===== src/rtl/ondra_video_dma_ctrl.sv =====
// Video DMA sequencer: requests the Z80 bus per frame, issues one VRAM byte fetch
// per 8-clock slot on each visible microline, and releases the bus at frame end or abort.
module ondra_video_dma_ctrl #(
    parameter int BYTES_PER_LINE = 40,
    parameter int VIS_LINES      = 255
) (
    input  logic       clk_sys,
    input  logic       reset,
    input  logic       video_en,
    input  logic       vsync_n,
    input  logic       frame_start,
    input  logic       line_start,
    input  logic       slot_tick,
    input  logic       busak_n,
    output logic       busrq_n,
    output logic       fetch_load,
    output logic [5:0] vram_col,
    output logic [7:0] vram_row,
    output logic       dma_active,
    output logic       frame_done,
    output logic       overrun
);

    typedef enum logic [2:0] {
        IDLE,
        REQ,
        ARMED,
        FETCH,
        RELEASE
    } state_t;

    localparam logic [5:0] COL_LAST = 6'(BYTES_PER_LINE - 1);
    localparam logic [7:0] ROW_END  = 8'(VIS_LINES);

    state_t     state, state_nx;
    logic       busrq_nx, load_nx, active_nx, done_nx, overrun_nx;
    logic [5:0] col_nx;
    logic [7:0] row_nx;
    logic [7:0] row_inc;
    logic       abort;

    assign abort   = ~video_en | ~vsync_n;
    assign row_inc = vram_row + 8'd1;

    always_comb begin
        // NOTE: every output of this block gets a default first, so no path can infer a latch.
        state_nx   = state;
        busrq_nx   = busrq_n;
        load_nx    = 1'b0;
        col_nx     = vram_col;
        row_nx     = vram_row;
        active_nx  = dma_active;
        done_nx    = 1'b0;
        overrun_nx = overrun;

        case (state)
            IDLE: begin
                if (frame_start && !abort) begin
                    state_nx = REQ;
                    busrq_nx = 1'b0;
                end
            end
            REQ: begin
                if (!busak_n) begin
                    state_nx  = ARMED;
                    active_nx = 1'b1;
                end
            end
            ARMED: begin
                // A slot_tick coinciding with line_start is deliberately skipped.
                if (line_start) begin
                    state_nx = FETCH;
                    col_nx   = '0;
                end
            end
            FETCH: begin
                if (line_start) begin
                    // Line restarted before it finished: drop the partial line and move on.
                    overrun_nx = 1'b1;
                    row_nx     = row_inc;
                    col_nx     = '0;
                    if (row_inc == ROW_END) state_nx = RELEASE;
                end else if (fetch_load) begin
                    // Column/row advance the cycle after the load pulse they described.
                    if (vram_col == COL_LAST) begin
                        row_nx   = row_inc;
                        state_nx = (row_inc == ROW_END) ? RELEASE : ARMED;
                    end else begin
                        col_nx = vram_col + 6'd1;
                    end
                end else if (slot_tick) begin
                    load_nx = 1'b1;
                end
            end
            RELEASE: begin
                if (busak_n) begin
                    state_nx = IDLE;
                    done_nx  = 1'b1;
                    row_nx   = '0;
                end
            end
            default: state_nx = IDLE;
        endcase

        if (abort && (state == REQ || state == ARMED || state == FETCH)) begin
            state_nx = RELEASE;
            load_nx  = 1'b0;
        end

        if (state_nx == RELEASE) begin
            busrq_nx  = 1'b1;
            active_nx = 1'b0;
        end
    end

    always_ff @(posedge clk_sys or posedge reset) begin
        if (reset) begin
            state      <= IDLE;
            busrq_n    <= 1'b1;
            fetch_load <= 1'b0;
            vram_col   <= '0;
            vram_row   <= '0;
            dma_active <= 1'b0;
            frame_done <= 1'b0;
            overrun    <= 1'b0;
        end else begin
            // NOTE: sequential state uses non-blocking assignments so every register samples pre-edge values.
            state      <= state_nx;
            busrq_n    <= busrq_nx;
            fetch_load <= load_nx;
            vram_col   <= col_nx;
            vram_row   <= row_nx;
            dma_active <= active_nx;
            frame_done <= done_nx;
            overrun    <= overrun_nx;
        end
    end

endmodule


===== config.mk =====
export PLATFORM = asap7
export DESIGN_NAME = ondra_video_dma_ctrl
export DESIGN_NICKNAME = d
export VERILOG_FILES = /design/src/rtl/ondra_video_dma_ctrl.sv
export SDC_FILE = /design/constraint.sdc
export NUM_CORES = 1
export LEC_CHECK = 0
export BUFFER_PORTS_ARGS = -buffer_cell BUFx2_ASAP7_75t_R
export CAP_MARGIN = 20
export CELL_PAD_IN_SITES_DETAIL_PLACEMENT = 1
export CELL_PAD_IN_SITES_GLOBAL_PLACEMENT = 1
export CORE_AREA = 1 1 8.4 8.6
export CORNER = WC
export DETAILED_ROUTE_END_ITERATION = 12
export DIE_AREA = 0 0 9.4 9.6
export GPL_ROUTABILITY_DRIVEN = 0
export PLACE_DENSITY = 0.73
export SLEW_MARGIN = 5
export SYNTH_ARGS = -nofsm -noshare
export SYNTH_HDL_FRONTEND = slang
export SYNTH_SLANG_ARGS = --single-unit

===== constraint.sdc =====
# times in ps, capacitances in fF
create_clock -name clk_sys -period 330 [get_ports clk_sys]
set_input_delay 33 -clock clk_sys [delete_from_list [all_inputs] [get_ports clk_sys]]
set_output_delay 33 -clock clk_sys [all_outputs]
set_load 0.5 [all_outputs]

===== asap7_excerpts/config.mk =====
# Some lines of asap7/config.mk
# The design's config.mk overrides what is set with ?=.
export DONT_USE_CELLS          = *x1p*_ASAP7* *xp*_ASAP7*
export DONT_USE_CELLS          += SDF* ICG*
export IO_PLACER_H             ?= M4
export IO_PLACER_V             ?= M5
export PLACE_DENSITY ?= 0.60
export MIN_ROUTING_LAYER       ?= M2
export MIN_CLK_ROUTING_LAYER   ?= M4
export MAX_ROUTING_LAYER       ?= M7

===== asap7_excerpts/tech.lef =====
# Some lines of asap7/lef/asap7_tech_1x_201209.lef
LAYER M2
  TYPE ROUTING ;
  DIRECTION HORIZONTAL ;
  WIDTH 0.018 ;
  PITCH 0.045 0.036 ;
END M2
LAYER M3
  TYPE ROUTING ;
  DIRECTION VERTICAL ;
  PITCH 0.036 ;
  WIDTH 0.018 ;
END M3
LAYER M4
  TYPE ROUTING ;
  DIRECTION HORIZONTAL ;
  PITCH 0.048 ;
  WIDTH 0.024 ;
END M4
LAYER M5
  TYPE ROUTING ;
  DIRECTION VERTICAL ;
  PITCH 0.048 ;
  WIDTH 0.024 ;
END M5
LAYER M6
  TYPE ROUTING ;
  DIRECTION HORIZONTAL ;
  PITCH 0.064 ;
  WIDTH 0.032 ;
END M6
LAYER M7
  TYPE ROUTING ;
  DIRECTION VERTICAL ;
  PITCH 0.064 ;
  WIDTH 0.032 ;
  TYPE ROUTING ;
  DIRECTION VERTICAL ;
END M7
# Some lines of asap7/lef/asap7sc7p5t_28_R_1x_220121a.lef
SITE asap7sc7p5t
  CLASS CORE ;
  SIZE 0.054 BY 0.270 ;
END asap7sc7p5t

===== asap7_excerpts/setRC.tcl =====
# Some lines of asap7/setRC.tcl
# kohm/um and fF/um, for estimates until the routed wires are extracted.
set_layer_rc -layer M2 -resistance 4.62311E-02 -capacitance 1.84542E-01
set_layer_rc -layer M3 -resistance 3.63251E-02 -capacitance 1.53955E-01
set_layer_rc -layer M4 -resistance 2.03083E-02 -capacitance 1.89434E-01
set_layer_rc -layer M5 -resistance 1.93005E-02 -capacitance 1.71593E-01
set_layer_rc -layer M6 -resistance 1.18619E-02 -capacitance 1.76146E-01
set_layer_rc -layer M7 -resistance 1.25311E-02 -capacitance 1.47030E-01
set_wire_rc -signal -resistance 3.23151E-02 -capacitance 1.73323E-01
set_wire_rc -clock -resistance 5.13971E-02 -capacitance 1.44549E-01

===== asap7_excerpts/cells.lib =====
/* Excerpt of the cell library that the flow read, with its values unchanged. It holds, for a
   selection of cell families, the type with the most instances after synthesis (run 1). It also
   covers part of the worst setup path after layout (run 1). Some of that path's arcs have their
   delay table, with only the index points near the path's slews and loads. Where several tables fit
   an arc's edges, the slowest sets its delay; tables that set no delay on this path are left out.
   The other tables are samples, cut to their first index points. Units and nominal conditions, the
   same in each file, are given once. Everything else is left out. */
/* asap7/lib/NLDM/asap7sc7p5t_INVBUF_RVT_SS_nldm_220122.lib.gz */
library (asap7sc7p5t_INVBUF_RVT_SS_nldm_211120) {
  delay_model : table_lookup;
  capacitive_load_unit (1,ff);
  leakage_power_unit : "1pW";
  time_unit : "1ps";
  voltage_unit : "1V";
  nom_temperature : 100;
  nom_voltage : 0.63;
  operating_conditions (PVT_0P63V_100C) {
    process : 1;
    temperature : 100;
    voltage : 0.63;
  }
  power_lut_template (power_template_7x7_x1) {
    variable_1 : input_transition_time;
    variable_2 : total_output_net_capacitance;
  }
  cell (INVx1_ASAP7_75t_R) {
    area : 0.04374;
    leakage_power () {
      value : 707.158;
    }
    pin (Y) {
      direction : output;
      function : "!A";
      max_capacitance : 46.08;
      internal_power () {
        related_pin : "A";
        rise_power (power_template_7x7_x1) {
          index_1 ("5, 10");
          index_2 ("0.72, 1.44");
          values ( \
            "0.0958784, 0.0973585", \
            "0.0931376, 0.0952473" \
          );
        }
      }
    }
    pin (A) {
      direction : input;
      capacitance : 0.578766;
    }
  }
}
/* asap7/lib/NLDM/asap7sc7p5t_OA_RVT_SS_nldm_211120.lib.gz */
library (asap7sc7p5t_OA_RVT_SS_nldm_211120) {
  lu_table_template (delay_template_7x7_x1) {
    variable_1 : input_net_transition;
    variable_2 : total_output_net_capacitance;
  }
  cell (OA211x2_ASAP7_75t_R) {
    area : 0.11664;
    pin (Y) {
      direction : output;
      function : "(A1 * B * C) + (A2 * B * C)";
      max_capacitance : 92.16;
      timing () {
        related_pin : "A2";
        timing_sense : positive_unate;
        timing_type : combinational;
        cell_fall (delay_template_7x7_x1) {
          index_1 ("10, 20, 40, 80");
          index_2 ("1.44, 2.88");
          values ( \
            "50.0065, 56.1222", \
            "52.4528, 58.554", \
            "58.2497, 64.3504", \
            "70.5449, 76.6304" \
          );
        }
      }
    }
    pin (A1) {
      direction : input;
      capacitance : 0.452518;
    }
    pin (A2) {
      direction : input;
      capacitance : 0.481403;
    }
    pin (B) {
      direction : input;
      capacitance : 0.364942;
    }
    pin (C) {
      direction : input;
      capacitance : 0.375156;
    }
  }
  cell (OA33x2_ASAP7_75t_R) {
    area : 0.1458;
    pin (Y) {
      direction : output;
      function : "(A1 * B1) + (A1 * B2) + (A1 * B3) + (A2 * B1) + (A2 * B2) + (A2 * B3) + (A3 * B1) + (A3 * B2) + (A3 * B3)";
      max_capacitance : 92.16;
      timing () {
        related_pin : "B3";
        timing_sense : positive_unate;
        timing_type : combinational;
        when : "(A1 * !A2 * !A3 * !B1 * !B2)";
        cell_fall (delay_template_7x7_x1) {
          index_1 ("20, 40");
          index_2 ("1.44, 2.88");
          values ( \
            "59.5156, 66.6483", \
            "64.6765, 71.7889" \
          );
        }
      }
    }
    pin (A1) {
      direction : input;
      capacitance : 0.47547;
    }
    pin (A2) {
      direction : input;
      capacitance : 0.447283;
    }
    pin (A3) {
      direction : input;
      capacitance : 0.509;
    }
    pin (B1) {
      direction : input;
      capacitance : 0.507334;
    }
    pin (B2) {
      direction : input;
      capacitance : 0.487607;
    }
    pin (B3) {
      direction : input;
      capacitance : 0.543279;
    }
  }
}
/* asap7/lib/NLDM/asap7sc7p5t_SEQ_RVT_SS_nldm_220123.lib */
library (asap7sc7p5t_SEQ_RVT_SS_nldm_220123) {
  lu_table_template (delay_template_7x7) {
    variable_1 : input_net_transition;
    variable_2 : total_output_net_capacitance;
  }
  power_lut_template (passive_power_template_7x1) {
    variable_1 : input_transition_time;
  }
  cell (DFFASRHQNx1_ASAP7_75t_R) {
    area : 0.37908;
    leakage_power () {
      value : 4004.39;
    }
    pin (QN) {
      direction : output;
      function : "IQN";
      max_capacitance : 46.08;
      timing () {
        related_pin : "CLK";
        timing_sense : non_unate;
        timing_type : rising_edge;
        cell_fall (delay_template_7x7) {
          index_1 ("40, 80");
          index_2 ("0.72, 1.44");
          values ( \
            "92.7843, 102.134", \
            "103.8, 113.186" \
          );
        }
      }
    }
    pin (CLK) {
      direction : input;
      capacitance : 0.433982;
      internal_power () {
        when : "(!D * !RESETN * !SETN * !QN)";
        rise_power (passive_power_template_7x1) {
          index_1 ("5, 10, 20");
          values ( \
            "0.212268, 0.210696, 0.208206" \
          );
        }
      }
    }
    pin (D) {
      direction : input;
      capacitance : 0.527811;
    }
    pin (RESETN) {
      direction : input;
      capacitance : 0.704025;
    }
    pin (SETN) {
      direction : input;
      capacitance : 1.02641;
    }
    ff (IQN,IQNN) {
      clear : "!SETN";
      clocked_on : "CLK";
      next_state : "!D";
      preset : "!RESETN";
    }
  }
}
/* asap7/lib/NLDM/asap7sc7p5t_SIMPLE_RVT_SS_nldm_211120.lib.gz */
library (asap7sc7p5t_SIMPLE_RVT_SS_nldm_211120) {
  lu_table_template (delay_template_7x7_x1) {
    variable_1 : input_net_transition;
    variable_2 : total_output_net_capacitance;
  }
  cell (AND3x1_ASAP7_75t_R) {
    area : 0.08748;
    leakage_power () {
      value : 1507.8;
    }
    pin (Y) {
      direction : output;
      function : "(A * B * C)";
      max_capacitance : 46.08;
    }
    pin (A) {
      direction : input;
      capacitance : 0.548668;
    }
    pin (B) {
      direction : input;
      capacitance : 0.511133;
    }
    pin (C) {
      direction : input;
      capacitance : 0.510343;
    }
  }
  cell (OR4x1_ASAP7_75t_R) {
    area : 0.10206;
    pin (Y) {
      direction : output;
      function : "(A) + (B) + (C) + (D)";
      max_capacitance : 46.08;
      timing () {
        related_pin : "B";
        timing_sense : positive_unate;
        timing_type : combinational;
        cell_fall (delay_template_7x7_x1) {
          index_1 ("20, 40");
          index_2 ("0.72, 1.44, 2.88, 5.76");
          values ( \
            "56.2461, 62.5703, 72.6589, 89.3761", \
            "60.2463, 66.5584, 76.6712, 93.4106" \
          );
        }
      }
    }
    pin (A) {
      direction : input;
      capacitance : 0.553988;
    }
    pin (B) {
      direction : input;
      capacitance : 0.50988;
    }
    pin (C) {
      direction : input;
      capacitance : 0.505853;
    }
    pin (D) {
      direction : input;
      capacitance : 0.524946;
    }
  }
  cell (OR5x1_ASAP7_75t_R) {
    area : 0.11664;
    pin (Y) {
      direction : output;
      function : "(A) + (B) + (C) + (D) + (E)";
      max_capacitance : 46.08;
      timing () {
        related_pin : "E";
        timing_sense : positive_unate;
        timing_type : combinational;
        cell_fall (delay_template_7x7_x1) {
          index_1 ("20, 40, 80");
          index_2 ("0.72, 1.44");
          values ( \
            "73.7134, 80.7947", \
            "76.7967, 83.8743", \
            "81.9727, 89.0235" \
          );
        }
      }
    }
    pin (A) {
      direction : input;
      capacitance : 0.483058;
    }
    pin (B) {
      direction : input;
      capacitance : 0.434739;
    }
    pin (C) {
      direction : input;
      capacitance : 0.433194;
    }
    pin (D) {
      direction : input;
      capacitance : 0.434474;
    }
    pin (E) {
      direction : input;
      capacitance : 0.47167;
    }
  }
}

# Yosys cells after proc, flatten, opt, wreduce, memory -nomap -nowiden
# Index checks and enable logic that the tools add are counted.
# word_totals
in_bits,8
reg_bits,22
elab_cells,76
out_inout_bits,19
# op_classes
n_reduce_logical,16
eq_ne,13
n_addsub,2
bitwise,3
mux,34
# ops
cell,count
8-bit two-way mux,4
3-bit two-way mux,10
6-bit two-way mux,4
8-bit case mux with 2 select lines,1
3-bit case mux with 5 select lines,1
1-bit two-way mux,13
6-bit case mux with 2 select lines,1
2-bit nonzero test,5
3-bit inequality test (second input constant),3
8-bit by 1-bit adder with 8-bit output (second input constant),1
8-bit equality test (second input constant),1
4-bit AND reduction,2
6-bit by 1-bit adder with 6-bit output (second input constant),1
3-bit by 2-bit equality test with 1-bit output (second input constant),2
3-bit equality test (second input constant),2
6-bit equality test (second input constant),1
2-bit AND reduction,3
2-bit inequality test (second input constant),2
3-bit by 1-bit equality test with 1-bit output (second input constant),1
3-bit zero test,1
1-bit logical AND,2
1-bit logical OR,2
2-bit by 1-bit inequality test with 1-bit output (second input constant),1
1-bit inverter,2
other kinds (2),2

# Logic depth before layout (Yosys ltp)
# Gate-level depths: netlist (run 1).
# logic_depth
word_depth,11
mapped_depth,7
depth_no_buf,4

# Worst setup path after synthesis (run 1)
# OpenSTA, ideal clock, no wires.
# synth_timing
kind,register to register
start,reg vram_row[0]
end,reg vram_row[7]
stages_incl_launch_ff,6
synth_period_minus_slack_ps,383.7
arrival_time_ps,372.8
setup_slack_ps,-53.7
required_time_ps,319.1
path_buffers,1
setup_ps,10.9
path_cell_list,DFFASRHQNx1 -> OR5x2 -> OR2x2 -> OR3x1 -> AO32x1 -> BUFx3
# synth_via
elab_chain_cells,5
# synth_rtl
item,line,text
"start, declared",18,"output logic [7:0] vram_row,"
"start signal, assigned",132,vram_row <= row_nx;
8-bit by 1-bit adder with 8-bit output (*),43,assign row_inc = vram_row + 8'd1;
8-bit two-way mux,85,if (vram_col == COL_LAST) begin
8-bit two-way mux,83,end else if (fetch_load) begin
8-bit two-way mux (*),77,if (line_start) begin
8-bit case mux with 2 select lines (*),56,case (state)
# Mark *: on every way between the ends. The rest lies on a longest branch, timed or not. The select of a mux whose other input is x is not followed.
# A chain may end at the register's enable or synchronous reset.

# Worst setup path in the final report (run 1)
# layout_timing
start,reg vram_row[4]
end,reg state[0]
# layout_via
elab_chain_cells,6
# layout_rtl
item,line,text
8-bit by 1-bit adder with 8-bit output,43,
8-bit equality test,82,if (row_inc == ROW_END) state_nx = RELEASE;
3-bit two-way mux,82,
3-bit two-way mux,77,
3-bit case mux with 5 select lines,56,
3-bit two-way mux,105,if (abort && (state == REQ || state == ARMED || state == FETCH)) begin
named net state_nx[0],35,"state_t state, state_nx;"
"end signal, assigned",128,state <= state_nx;
"end, declared",35,
# The timed path passes the listed nets, and every way through them passes these cells.

# Use of the excerpt's cells after synthesis (run 1)
# synth_cell_usage
cell,count,area_um2
INVx1,25,1.094
DFFASRHQNx1,22,8.340
AND3x1,9,0.787
OR4x1,4,0.408
OR5x1,2,0.233
OA33x2,1,0.146
OA211x2,1,0.117
other types (30),87,9.681
all cells,151,20.806

# Worst setup path after layout (run 1), arc by arc
# Loads are pin plus wire capacitance. Wire resistance can move a delay away from a plain table lookup.
# layout_launch
kind,register to register
launch_clock_arrival_ps,74.1
# layout_path_arcs
cell,arc,edge_in_out,input_wire_delay_ps,in_slew_ps,fanout,load_cap_fF,arc_delay_ps
DFFASRHQNx1,CLK -> QN,rise -> fall,0.0,63.1,2,1.39,107.8
OR5x1,E -> Y,fall -> fall,0.1,43.7,1,0.72,77.3
OR4x1,B -> Y,fall -> fall,0.1,25.6,3,2.29,69.5
OA211x2,A2 -> Y,fall -> fall,0.3,39.5,1,0.78,55.3
OA33x2,B3 -> Y,fall -> fall,0.1,20.8,1,0.74,56.2
# layout_capture
arrival_time_ps,440.8
required_time_ps,401.7
setup_slack_ps,-39.1

==> results of run 1 <==
## stage by stage
stage          TNS, ps  power (uW)
4_1_cts         -356.3       240.6
5_1_grt         -621.3       267.5
2_1_floorplan   -390.8       143.6
3_5_place_dp    -339.4       190.2
3_3_place_gp    -242.1       186.8
6_report        -463.6       258.2
## worst max path at each step
stage                startpoint     endpoint  slack (ps)  depth (start not counted)
floorplan           vram_row[2]  vram_row[7]         -45                          5
global placement    vram_row[1]     state[0]         -32                          4
detailed placement  vram_row[1]     state[0]         -39                          4
CTS                 vram_row[4]     state[0]         -40                          4
global route        vram_col[1]      busrq_n         -42                          5
finish              vram_row[4]     state[0]         -39                          4
## layer usage
| layer | vias up | GRT usage [%] | share of wire (%) |
|---|---|---|---|
| M7 | - | 0 | 0 |
| M6 | 0 | 0 | 0 |
| M5 | 0 | 2.288 | 2.8 |
| M4 | 18 | 1.825 | 6.0 |
| M3 | 101 | 19.79 | 56 |
| M2 | 1135 | 15.34 | 34 |
| M1 | 761 | - | - |
## power by group through the flow
stage	sequential (uW)	clock [uW]	combinational (uW)
after CTS	69.6	34.9	136
final	69.5	35.3	153
after global placement	71.1	0	116
after detailed placement	71.6	0	119
after global routing	70.4	37.1	160
after floorplan	72.9	0	70.7
## area by class of cell
type	count	area, um2
multi-input cells	95	11.14
fillers	425	21.36
flip-flops and latches	22	8.340
clock buffers	4	0.3937
tie cells	22	0.9623
repair buffers	99	8.340
well taps	54	1.575
inverters	26	1.429
## state kept, by name, summed over array words and instances (netlist names)
register and flops:
busrq_n 1, dma_active 1, fetch_load 1, frame_done 1
overrun 1, state 3, vram_col 6, vram_row 8
## layout by cell type, fill, tap and decap left out, types with 7 or more instances in the layout
cell type and count:
BUFx2 65, BUFx3 27, DFFASRHQNx1 22, TIEHIx1 22
INVx1 12, INVx2 10, BUFx6f 10, AND3x1 8
AO21x1 8, OR2x2 7, AO221x1 7, AND4x1 7
## logic make-up after synthesis
logic type	count (synthesis)	share of synthesized area, %
compound gates	35	23.34
simple gates	60	27.61
buf+inv	33	8.760
other cells	1	0.2102
flops	22	40.08
## worst max-delay path: cells and delay by family (launching register included)
| kind | cells | cell delay [ps] |
|---|---|---|
| and+or+nand+nor | 2 | 147 |
| AOI/OAI and AO/OA | 2 | 112 |
| DFF | 1 | 108 |
## what timing repair did
item | CTS | global route
hold buffers | 3 | 1
setup buffers | 10 | 14
gates resized for setup | 22 | 30
endpoints found under the setup margin | 24 | 31
pin swaps | 15 | 12
endpoints found under the hold margin | 6 | 1
cloned | 0 | 1
==> run_results.csv, run 1 <==
group,metric,value,unit
outcome,outcome,"complete, but fails checks",
outcome,failed_checks,"negative setup slack",
sta,timing.final.crit_share,111.8,%
sta,post-route-min-period,369.1,ps
sta,worst_clock_skew,7.588,ps
placement,place_worst_setup_slack,-38.88,ps
route,drt_pass1_iterations,2,
route,drt-wirelength-per-cell,1.972,um
route,drtAntennaViolNets,0,
setup_path,r2r_start,"vram_row[4]",
grt,first_global_vias,1974,
synthesis,synth.area.top_cells,"DFFASRHQNx1 (40%), INVx1 (5.3%), AO221x1 (4.9%)",
synthesis,post_synth_instance_area,20.81,um2
finish,final-instance-count-excl-fill,322,
synthesis,ys_async_sr_fraction,100.0,%
synthesis,post_synthesis_cells,151,
clocking,cts.sink_count,22,
hold_path,hold_class,"input port to register",
floorplanning,floorplan.die.height,9.600,um
power,p_clk_share,13.7,%
power,largest_voltage_drop_on_the_vdd_net,1905,uV
power,total_switching_power,98.50,uW
hold_path,source_of_the_worst_hold_timing_path,"busak_n",
finish,layout.nets,277,
setup_path,critical_path.max_fanout,3,
sta,timing.fmax,2709,MHz
grt,grt_max_degree,13,
clocking,cts_tree,"done",
sta,whs,12.36,ps
synthesis,seq_area_frac_synth,40.08,%
finish,insertedDiodeCount,0,
power,power_frac_comb,59.4,%
synthesis,dominantRegCellSynth,"DFFASRHQNx1",
route,vias,2015,
placement,place.detailed.hpwl,444.6,um
setup_path,crit_slowest_cell,"DFFASRHQNx1",
clocking,worstSkewPairLatency,74,ps
floorplanning,die_area,90.24,um2
setup_path,cell_by_cell_trace_of_the_critical_path,"OR5x1 -> OR4x1 -> OA211x2 -> OA33x2",
power,power.share.sequential,26.9,%
route,dr_vias_cell,6.258,
sta,final.setup.worst_slack,-39.09,ps
sta,setup_viol,19,
setup_path,critical-path-max-stage-delay,108,ps
placement,dpl-instance-area,28.29,um2
power,cellLeakagePower,0.4329,uW
hold_path,hold_end,"frame_done",
placement,io_buffer_count,26,
sta,hold_violation_total_from_the_final_report,0,
clocking,max-clock-path-buffers,2,
setup_path,timing.reg2reg.worst_path_depth,4,
setup_path,timing_worst_setup_path_type,"register to register",
synthesis,ys.warnings.count,1,
sta,max_slew_margin,67.98,%
sta,worst_slew_pin_slew,102.5,ps
sta,unrepaired_setup_endpoints_after_global_routing,"true",
floorplanning,top_level_ports,27,
power,power.share.switching,38.14,%
finish,final_util,60.10,%
route,wirelength,635,um
synthesis,ys_ff_latch,22,
setup_path,setup.reg_to_reg.worst_slack,-39,ps
grt,overflow,0,
route,detail_route.iter0.violations,33,
grt,grt_first_pass_wirelength,909,um
setup_path,start_kind,"register",
placement,dp_cells,289,
route,routedLengthm2,219,um
synthesis,post-synth-top-count-cell,"INVx1",
route,route.detailed.drc,0,
clocking,clock_tree.htree_level_count,1,
clocking,tritoncts_buffers,3,
synthesis,synthDominantAreaCellType,"DFFASRHQNx1",
setup_path,cp_data_arrival_time,441,ps
finish,post-route-cell-area,32.18,um2
route,route.m3.wl,357,um
synthesis,synth_cell_type_count,37,
synthesis,synth_area_per_cell,0.1378,um2
finish,area_growth_syn_to_layout,54.66,%
flow_run,reported_max_cap_violation_count,0,
synthesis,synth.top_cells.by_count,"INVx1 (25), DFFASRHQNx1 (22), AND3x1 (9)",
power,powerDensity,8025,nW/um2
hold_path,timing.hold.worst_path_depth,3,
synthesis,yosys.area.top_type_share,40.08,%
setup_path,timing.critical_path.required,402,ps
grt,global_route.usage.total,8.196,%
floorplanning,floorplan.die.width,9.400,um
floorplanning,initial_utilization,38.86,%
clocking,clock-root-buffer,"BUFx2",
finish,fraction_of_layout_cells_with_a_size_suffix_above_1,55.60,%
sta,slew_viol_final,0,
route,detailroute.wirelength.m4,38,um
setup_path,rr_endpoint,"state[0]",
setup_path,critPathCaptureType,"register",
floorplanning,row_count,27,
power,pint,159.3,uW
floorplanning,core_area,53.54,um2
clocking,clkTransAtPathRegs,63,ps
Note: power is estimated with default switching activity, not from simulation.
==> inputs of run 2 (changes only) <==
- ABC_AREA: not set -> 1
- PLACE_DENSITY: 0.73 -> 0.75
==> run_results.csv, run 2 <==
group,metric,value,unit
clocking,clock-root-buffer,"BUFx2",
power,total_design_power,233.4,uW
route,dr_vias_cell,5.267,
route,route.detailed.drc,0,
sta,timing.fmax,2577,MHz
floorplanning,floorplan.die.height,9.600,um
synthesis,synth.area.top_cells,"DFFASRHQNx1 (39%), AO21x1 (6.2%), INVx1 (6.0%)",
finish,post-route-cell-area,30.46,um2
floorplanning,row_count,27,
finish,largest_register_ff_count,8,
finish,mostFrequentLayoutCells,"BUFx2 (71), INVx1 (25), DFFASRHQNx1 (22), TIEHIx1 (22), BUFx3 (17)",
synthesis,synth_simple_gate_area_share,31.54,%
clocking,cts_tree,"done",
route,drtAntennaViolNets,0,
route,drt_pass1_iterations,4,
synthesis,synth_cell_type_count,31,
hold_path,hold_class,"input port to asynchronous set/reset pin",
clocking,clkTransAtPathRegs,60,ps
finish,layout_top_registers,"vram_row: 8 flops, vram_col: 6 flops, state: 3 flops",
synthesis,fraction_of_the_mapped_netlist_area_in_adder_cells,0,%
sta,worst_clock_skew,7.158,ps
finish,area_growth_syn_to_layout,44.17,%
route,detail_route.iter0.violations,39,
setup_path,timing_worst_setup_path_type,"register to register",
placement,dpl-instance-area,28.33,um2
floorplanning,top_level_ports,27,
setup_path,start_kind,"register",
setup_path,timing.critical_path.required,380,ps
synthesis,synth_comb_area_leader,"simple AND/OR/NAND/NOR gates",
finish,most_frequent_standard_cell_in_the_layout_excluding_fill_and_tap_cells,"BUFx2",
sta,post-route-min-period,388.1,ps
sta,setup_viol,21,
clocking,clock_tree.htree_level_count,1,
flow_run,reported_max_cap_violation_count,0,
sta,slew_viol_final,0,
power,largest_voltage_drop_on_the_vdd_net,2188,uV
outcome,outcome,"complete, but fails checks",
synthesis,synth.top_cells.by_count,"INVx1 (29), DFFASRHQNx1 (22), AO21x1 (15)",
grt,grt_max_degree,23,
setup_path,critPathCaptureType,"register",
placement,io_buffer_count,26,
synthesis,synth-compound-area-share,16.01,%
clocking,cts.sink_count,22,
floorplanning,initial_utilization,39.46,%
clocking,tritoncts_buffers,3,
finish,largest_register,"vram_row",
setup_path,cp_data_arrival_time,438,ps
clocking,max-clock-path-buffers,2,
floorplanning,floorplan.die.width,9.400,um
synthesis,seq_area_frac_synth,39.48,%
finish,insertedDiodeCount,0,
synthesis,ys_async_sr_fraction,100.0,%
sta,timing.final.crit_share,117.6,%
setup_path,critical_path.max_fanout,6,
finish,layout.nets,277,
clocking,worstSkewPairLatency,74,ps
grt,grt_first_pass_wirelength,735,um
synthesis,synth_area_per_cell,0.1312,um2
synthesis,post_synth_instance_area,21.13,um2
outcome,failed_checks,"negative setup slack",
sta,unrepaired_setup_endpoints_after_global_routing,"true",
floorplanning,die_area,90.24,um2
synthesis,post-synth-top-count-cell,"INVx1",
synthesis,synth-xor-area-share,1.518,%
sta,final.setup.worst_slack,-58.10,ps
synthesis,yosys.area.top_type_share,39.48,%
synthesis,synthDominantAreaCellType,"DFFASRHQNx1",
floorplanning,core_area,53.54,um2
grt,global_route.usage.total,6.524,%
sta,hold_violation_total_from_the_final_report,0,
route,vias,1696,
route,wirelength,453,um
synthesis,ys.warnings.count,1,
placement,place.detailed.hpwl,358.4,um
finish,fillers,430,
finish,fraction_of_layout_cells_with_a_size_suffix_above_1,50.00,%
grt,first_global_vias,1689,
synthesis,dominantRegCellSynth,"DFFASRHQNx1",
route,drt-wirelength-per-cell,1.407,um
sta,max_slew_margin,52.26,%
power,powerDensity,7662,nW/um2
grt,overflow,0,
power,cellLeakagePower,0.4034,uW
synthesis,post_synthesis_cells,161,
synthesis,ys_ff_latch,22,
sta,worst_slew_pin_slew,152.8,ps
-- run 2: cell types whose count changed after synthesis, moves of 5 or more --
| cell | change |
|---|---|
| AND4x1 | -6 |
| AO21x1 | +7 |
| AO221x1 | -6 |
| AOI21x1 | +5 |
| INVx2 | +6 |
| NOR2x1 | +5 |
| NOR2x2 | +7 |
| OR2x2 | -8 |
-- run 2: where the power goes --
group	internal (uW)	leakage, uW	total, uW	switching [uW]
Clock	15.3	0.00613	34.8	19.5
Combinational	65.0	0.355	128	62.7
Sequential	59.0	0.0424	70.5	11.4
-- run 2: cells by family after synthesis --
logic type | Yosys count
xor gates and xnor gates | 2
and+or+nand+nor | 59
buffers and inverters | 44
AOI/OAI and AO/OA | 33
other | 1
DFF | 22
-- run 2: final cells by class --
class | count | area (um2) | area share [%]
multi-input combinational | 94 | 10.37 | 34.04
sequential | 22 | 8.340 | 27.38
timing repair buffer | 88 | 6.882 | 22.59
inverter | 38 | 1.939 | 6.367
tap | 54 | 1.575 | 5.170
tie | 22 | 0.9623 | 3.159
clock buffer | 4 | 0.3937 | 1.292
-- run 2: path summary, 6_finish.rpt --
kind,start,end,slack [ps],cells after the start
max,vram_col[2],vram_row[4],-58,8
min,reset,vram_row[0],8,3
max reg2reg,vram_col[2],vram_row[4],-58,8
min reg2reg,overrun,overrun,102,2
max in group asynchronous,reset,busrq_n,239,3
min in group clk_sys,vsync_n,busrq_n,14,4
-- run 2: worst max-delay path: stages (launching register included) --
cell and delay (ps):
DFFASRHQNx1 125, INVx6 21, NAND2x2 25, NOR2x2 21, AOI21x1 35, NOR2x2 29
NOR2x2 33, AO21x1 39, AO21x2 34
-- run 2: timing repair --
| item | 4_1_cts | 5_1_grt |
|---|---|---|
| setup endpoints to repair | 21 | 27 |
| hold buffers | 3 | 0 |
| endpoints found under the hold margin | 2 | 0 |
| gates resized for setup | 7 | 14 |
| pin swaps | 18 | 7 |
| cloned | 0 | 0 |
| setup buffers | 10 | 6 |
-- run 2: through the flow --
step | cells | TNS, ps | utilization [%] | hold WS [ps] | setup WS (ps)
detailed placement | 300 | -762.6 | 52.91 | 61.89 | -52.33
global placement | 300 | -716.6 | 52.91 | 61.45 | -51.39
CTS | 317 | -925.7 | 55.75 | 11.14 | -54.99
global route | 322 | -1306 | 56.89 | 8.482 | -73.78
finish | 322 | -997.5 | 56.89 | 8.448 | -58.10
floorplan | 182 | -942.0 | - | 34.66 | -58.79
-- run 2: layer usage --
layer / global-route usage, % / wire length (um) / vias up
M1: - / - / 695
M2: 13.79 / 187 / 929
M3: 13.12 / 220 / 54
M4: 2.327 / 27 / 18
M5: 2.580 / 17 / 0
M6: 0 / 0 / 0
M7: 0 / 0 / -
==> inputs of run 3 (changes only) <==
- SETUP_SLACK_MARGIN: not set -> 40.0
==> run_results.csv, run 3 (synthesized netlist as in run 2, its figures left out) <==
group,metric,value,unit
finish,final-instance-count-excl-fill,340,
route,route.detailed.drc,0,
clocking,tritoncts_buffers,3,
sta,unrepaired_setup_endpoints_after_global_routing,"true",
grt,grt_max_degree,23,
route,detailroute.wirelength.m4,36,um
sta,worst_slew_pin_slew,159.0,ps
clocking,clkTransAtPathRegs,62,ps
route,route.m3.wl,290,um
grt,global_route.usage.total,7.094,%
clocking,clock_tree.htree_level_count,1,
sta,worst_clock_skew,7.480,ps
finish,largest_register,"vram_row",
finish,fraction_of_layout_cells_with_a_size_suffix_above_1,53.85,%
power,power.share.sequential,28.1,%
finish,area_growth_syn_to_layout,54.59,%
sta,timing.final.crit_share,119.1,%
placement,place.detailed.hpwl,358.4,um
grt,overflow,0,
route,dr_vias_cell,5.474,
power,total_switching_power,100.2,uW
clocking,clock-root-buffer,"BUFx2",
finish,mostFrequentLayoutCells,"BUFx2 (72), BUFx3 (25), INVx1 (23), DFFASRHQNx1 (22), TIEHIx1 (22)",
grt,grt_first_pass_wirelength,795,um
floorplanning,die_area,90.24,um2
sta,hold_violation_total_from_the_final_report,0,
sta,max_slew_margin,50.32,%
clocking,cts_tree,"done",
finish,layout_top_registers,"vram_row: 8 flops, vram_col: 6 flops, state: 3 flops",
finish,layout.nets,295,
floorplanning,top_level_ports,27,
route,wirelength,545,um
floorplanning,core_area,53.54,um2
placement,place_worst_setup_slack,-52.33,ps
floorplanning,floorplan.die.width,9.400,um
finish,fillers,433,
outcome,failed_checks,"negative setup slack",
sta,timing.fmax,2545,MHz
setup_path,timing_worst_setup_path_type,"register to register",
sta,setup_viol,23,
route,routedLengthm2,201,um
outcome,outcome,"complete, but fails checks",
floorplanning,floorplan.die.height,9.600,um
power,cellLeakagePower,0.4857,uW
power,p_clk_share,13.9,%
grt,first_global_vias,1759,
floorplanning,row_count,27,
finish,insertedDiodeCount,0,
finish,largest_register_ff_count,8,
sta,post-route-min-period,392.9,ps
finish,most_frequent_standard_cell_in_the_layout_excluding_fill_and_tap_cells,"BUFx2",
route,drt_pass1_iterations,2,
placement,io_buffer_count,26,
setup_path,critPathCaptureType,"register",
sta,slew_viol_final,0,
finish,ff_latch_area,8.340,um2
route,drtAntennaViolNets,0,
setup_path,critical_path.max_fanout,6,
power,pint,152.9,uW
clocking,cts.sink_count,22,
setup_path,start_kind,"register",
placement,dp_cells,300,
clocking,max-clock-path-buffers,2,
hold_path,hold_class,"input port to asynchronous set/reset pin",
floorplanning,initial_utilization,39.46,%
power,powerDensity,7767,nW/um2
flow_run,reported_max_cap_violation_count,0,
route,drt-wirelength-per-cell,1.603,um
power,power.share.switching,39.52,%
route,vias,1861,
sta,final.setup.worst_slack,-62.87,ps
clocking,worstSkewPairLatency,74,ps
power,power_frac_comb,58.0,%
setup_path,cp_data_arrival_time,444,ps
power,largest_voltage_drop_on_the_vdd_net,1948,uV
setup_path,timing.critical_path.required,381,ps
finish,multiInputGateArea,10.42,um2
route,detail_route.iter0.violations,24,
sta,timing.setup.tns,-1102,ps
## run 3: cell count changes in the layout (fill, tap and decap cells not counted), sizes merged
cell and change:
BUF +18
## run 3: final timing paths
check	from	depth (start not counted)	slack, ps	endpoint
min	reset	3	7	vram_row[0]
min in group clk_sys	vsync_n	4	14	busrq_n
max	vram_col[1]	8	-63	vram_row[4]
max in group asynchronous	reset	3	236	busrq_n
max reg2reg	vram_col[1]	8	-63	vram_row[4]
min reg2reg	overrun	2	105	overrun
## run 3: worst max-delay path: stages (launching register included)
cell	delay (ps)
DFFASRHQNx1	111
NOR2x2	32
NAND2x2	29
NOR2x2	23
AOI21x1	35
NOR2x2	31
NOR2x2	34
AO21x1	40
AO21x2	33
## run 3: through the flow
stage / util (%) / cell area [um2] / hold slack (ps) / power [uW]
2_1_floorplan: - / 22.05 / 34.66 / 152.4
3_3_place_gp: 52.91 / 28.33 / 61.45 / 191.6
3_5_place_dp: 52.91 / 28.33 / 61.89 / 193.1
4_1_cts: 58.01 / 31.06 / 11.14 / 247.0
5_1_grt: 61.00 / 32.66 / 9.533 / 264.0
6_report: 61.00 / 32.66 / 6.878 / 253.7
## run 3: area by class of cell
cell class,instances,share of cell area [%]
clock buffers,4,1.205
inverters,38,6.116
multi-input cells,94,31.92
flip-flops and latches,22,25.54
well taps,54,4.821
tie cells,22,2.946
repair buffers,106,27.46
## run 3: power by group through the flow
stage / Clock, uW / Combinational [uW] / Sequential (uW)
2_1_floorplan: 0 / 80.5 / 72.0
3_3_place_gp: 0 / 120 / 71.8
3_5_place_dp: 0 / 121 / 71.9
4_1_cts: 35.1 / 141 / 71.0
5_1_grt: 37.8 / 154 / 72.0
6_report: 35.3 / 147 / 71.2
## run 3: layer usage
layer / global-route usage (%) / share of wire, % / up-vias
M6: 0 / 0 / 0
M1: - / - / 732
M7: 0 / 0 / -
M2: 14.68 / 37 / 1029
M3: 15.06 / 53 / 83
M5: 2.434 / 2.9 / 0
M4: 2.235 / 6.6 / 17
## run 3: repair_timing
| item | in CTS | in global routing |
|---|---|---|
| setup buffers | 18 | 15 |
| hold buffers | 3 | 0 |
| gates resized for setup | 38 | 13 |
| pin swaps | 19 | 7 |
| endpoints found under the setup margin | 35 | 35 |
| endpoints found under the hold margin | 2 | 0 |
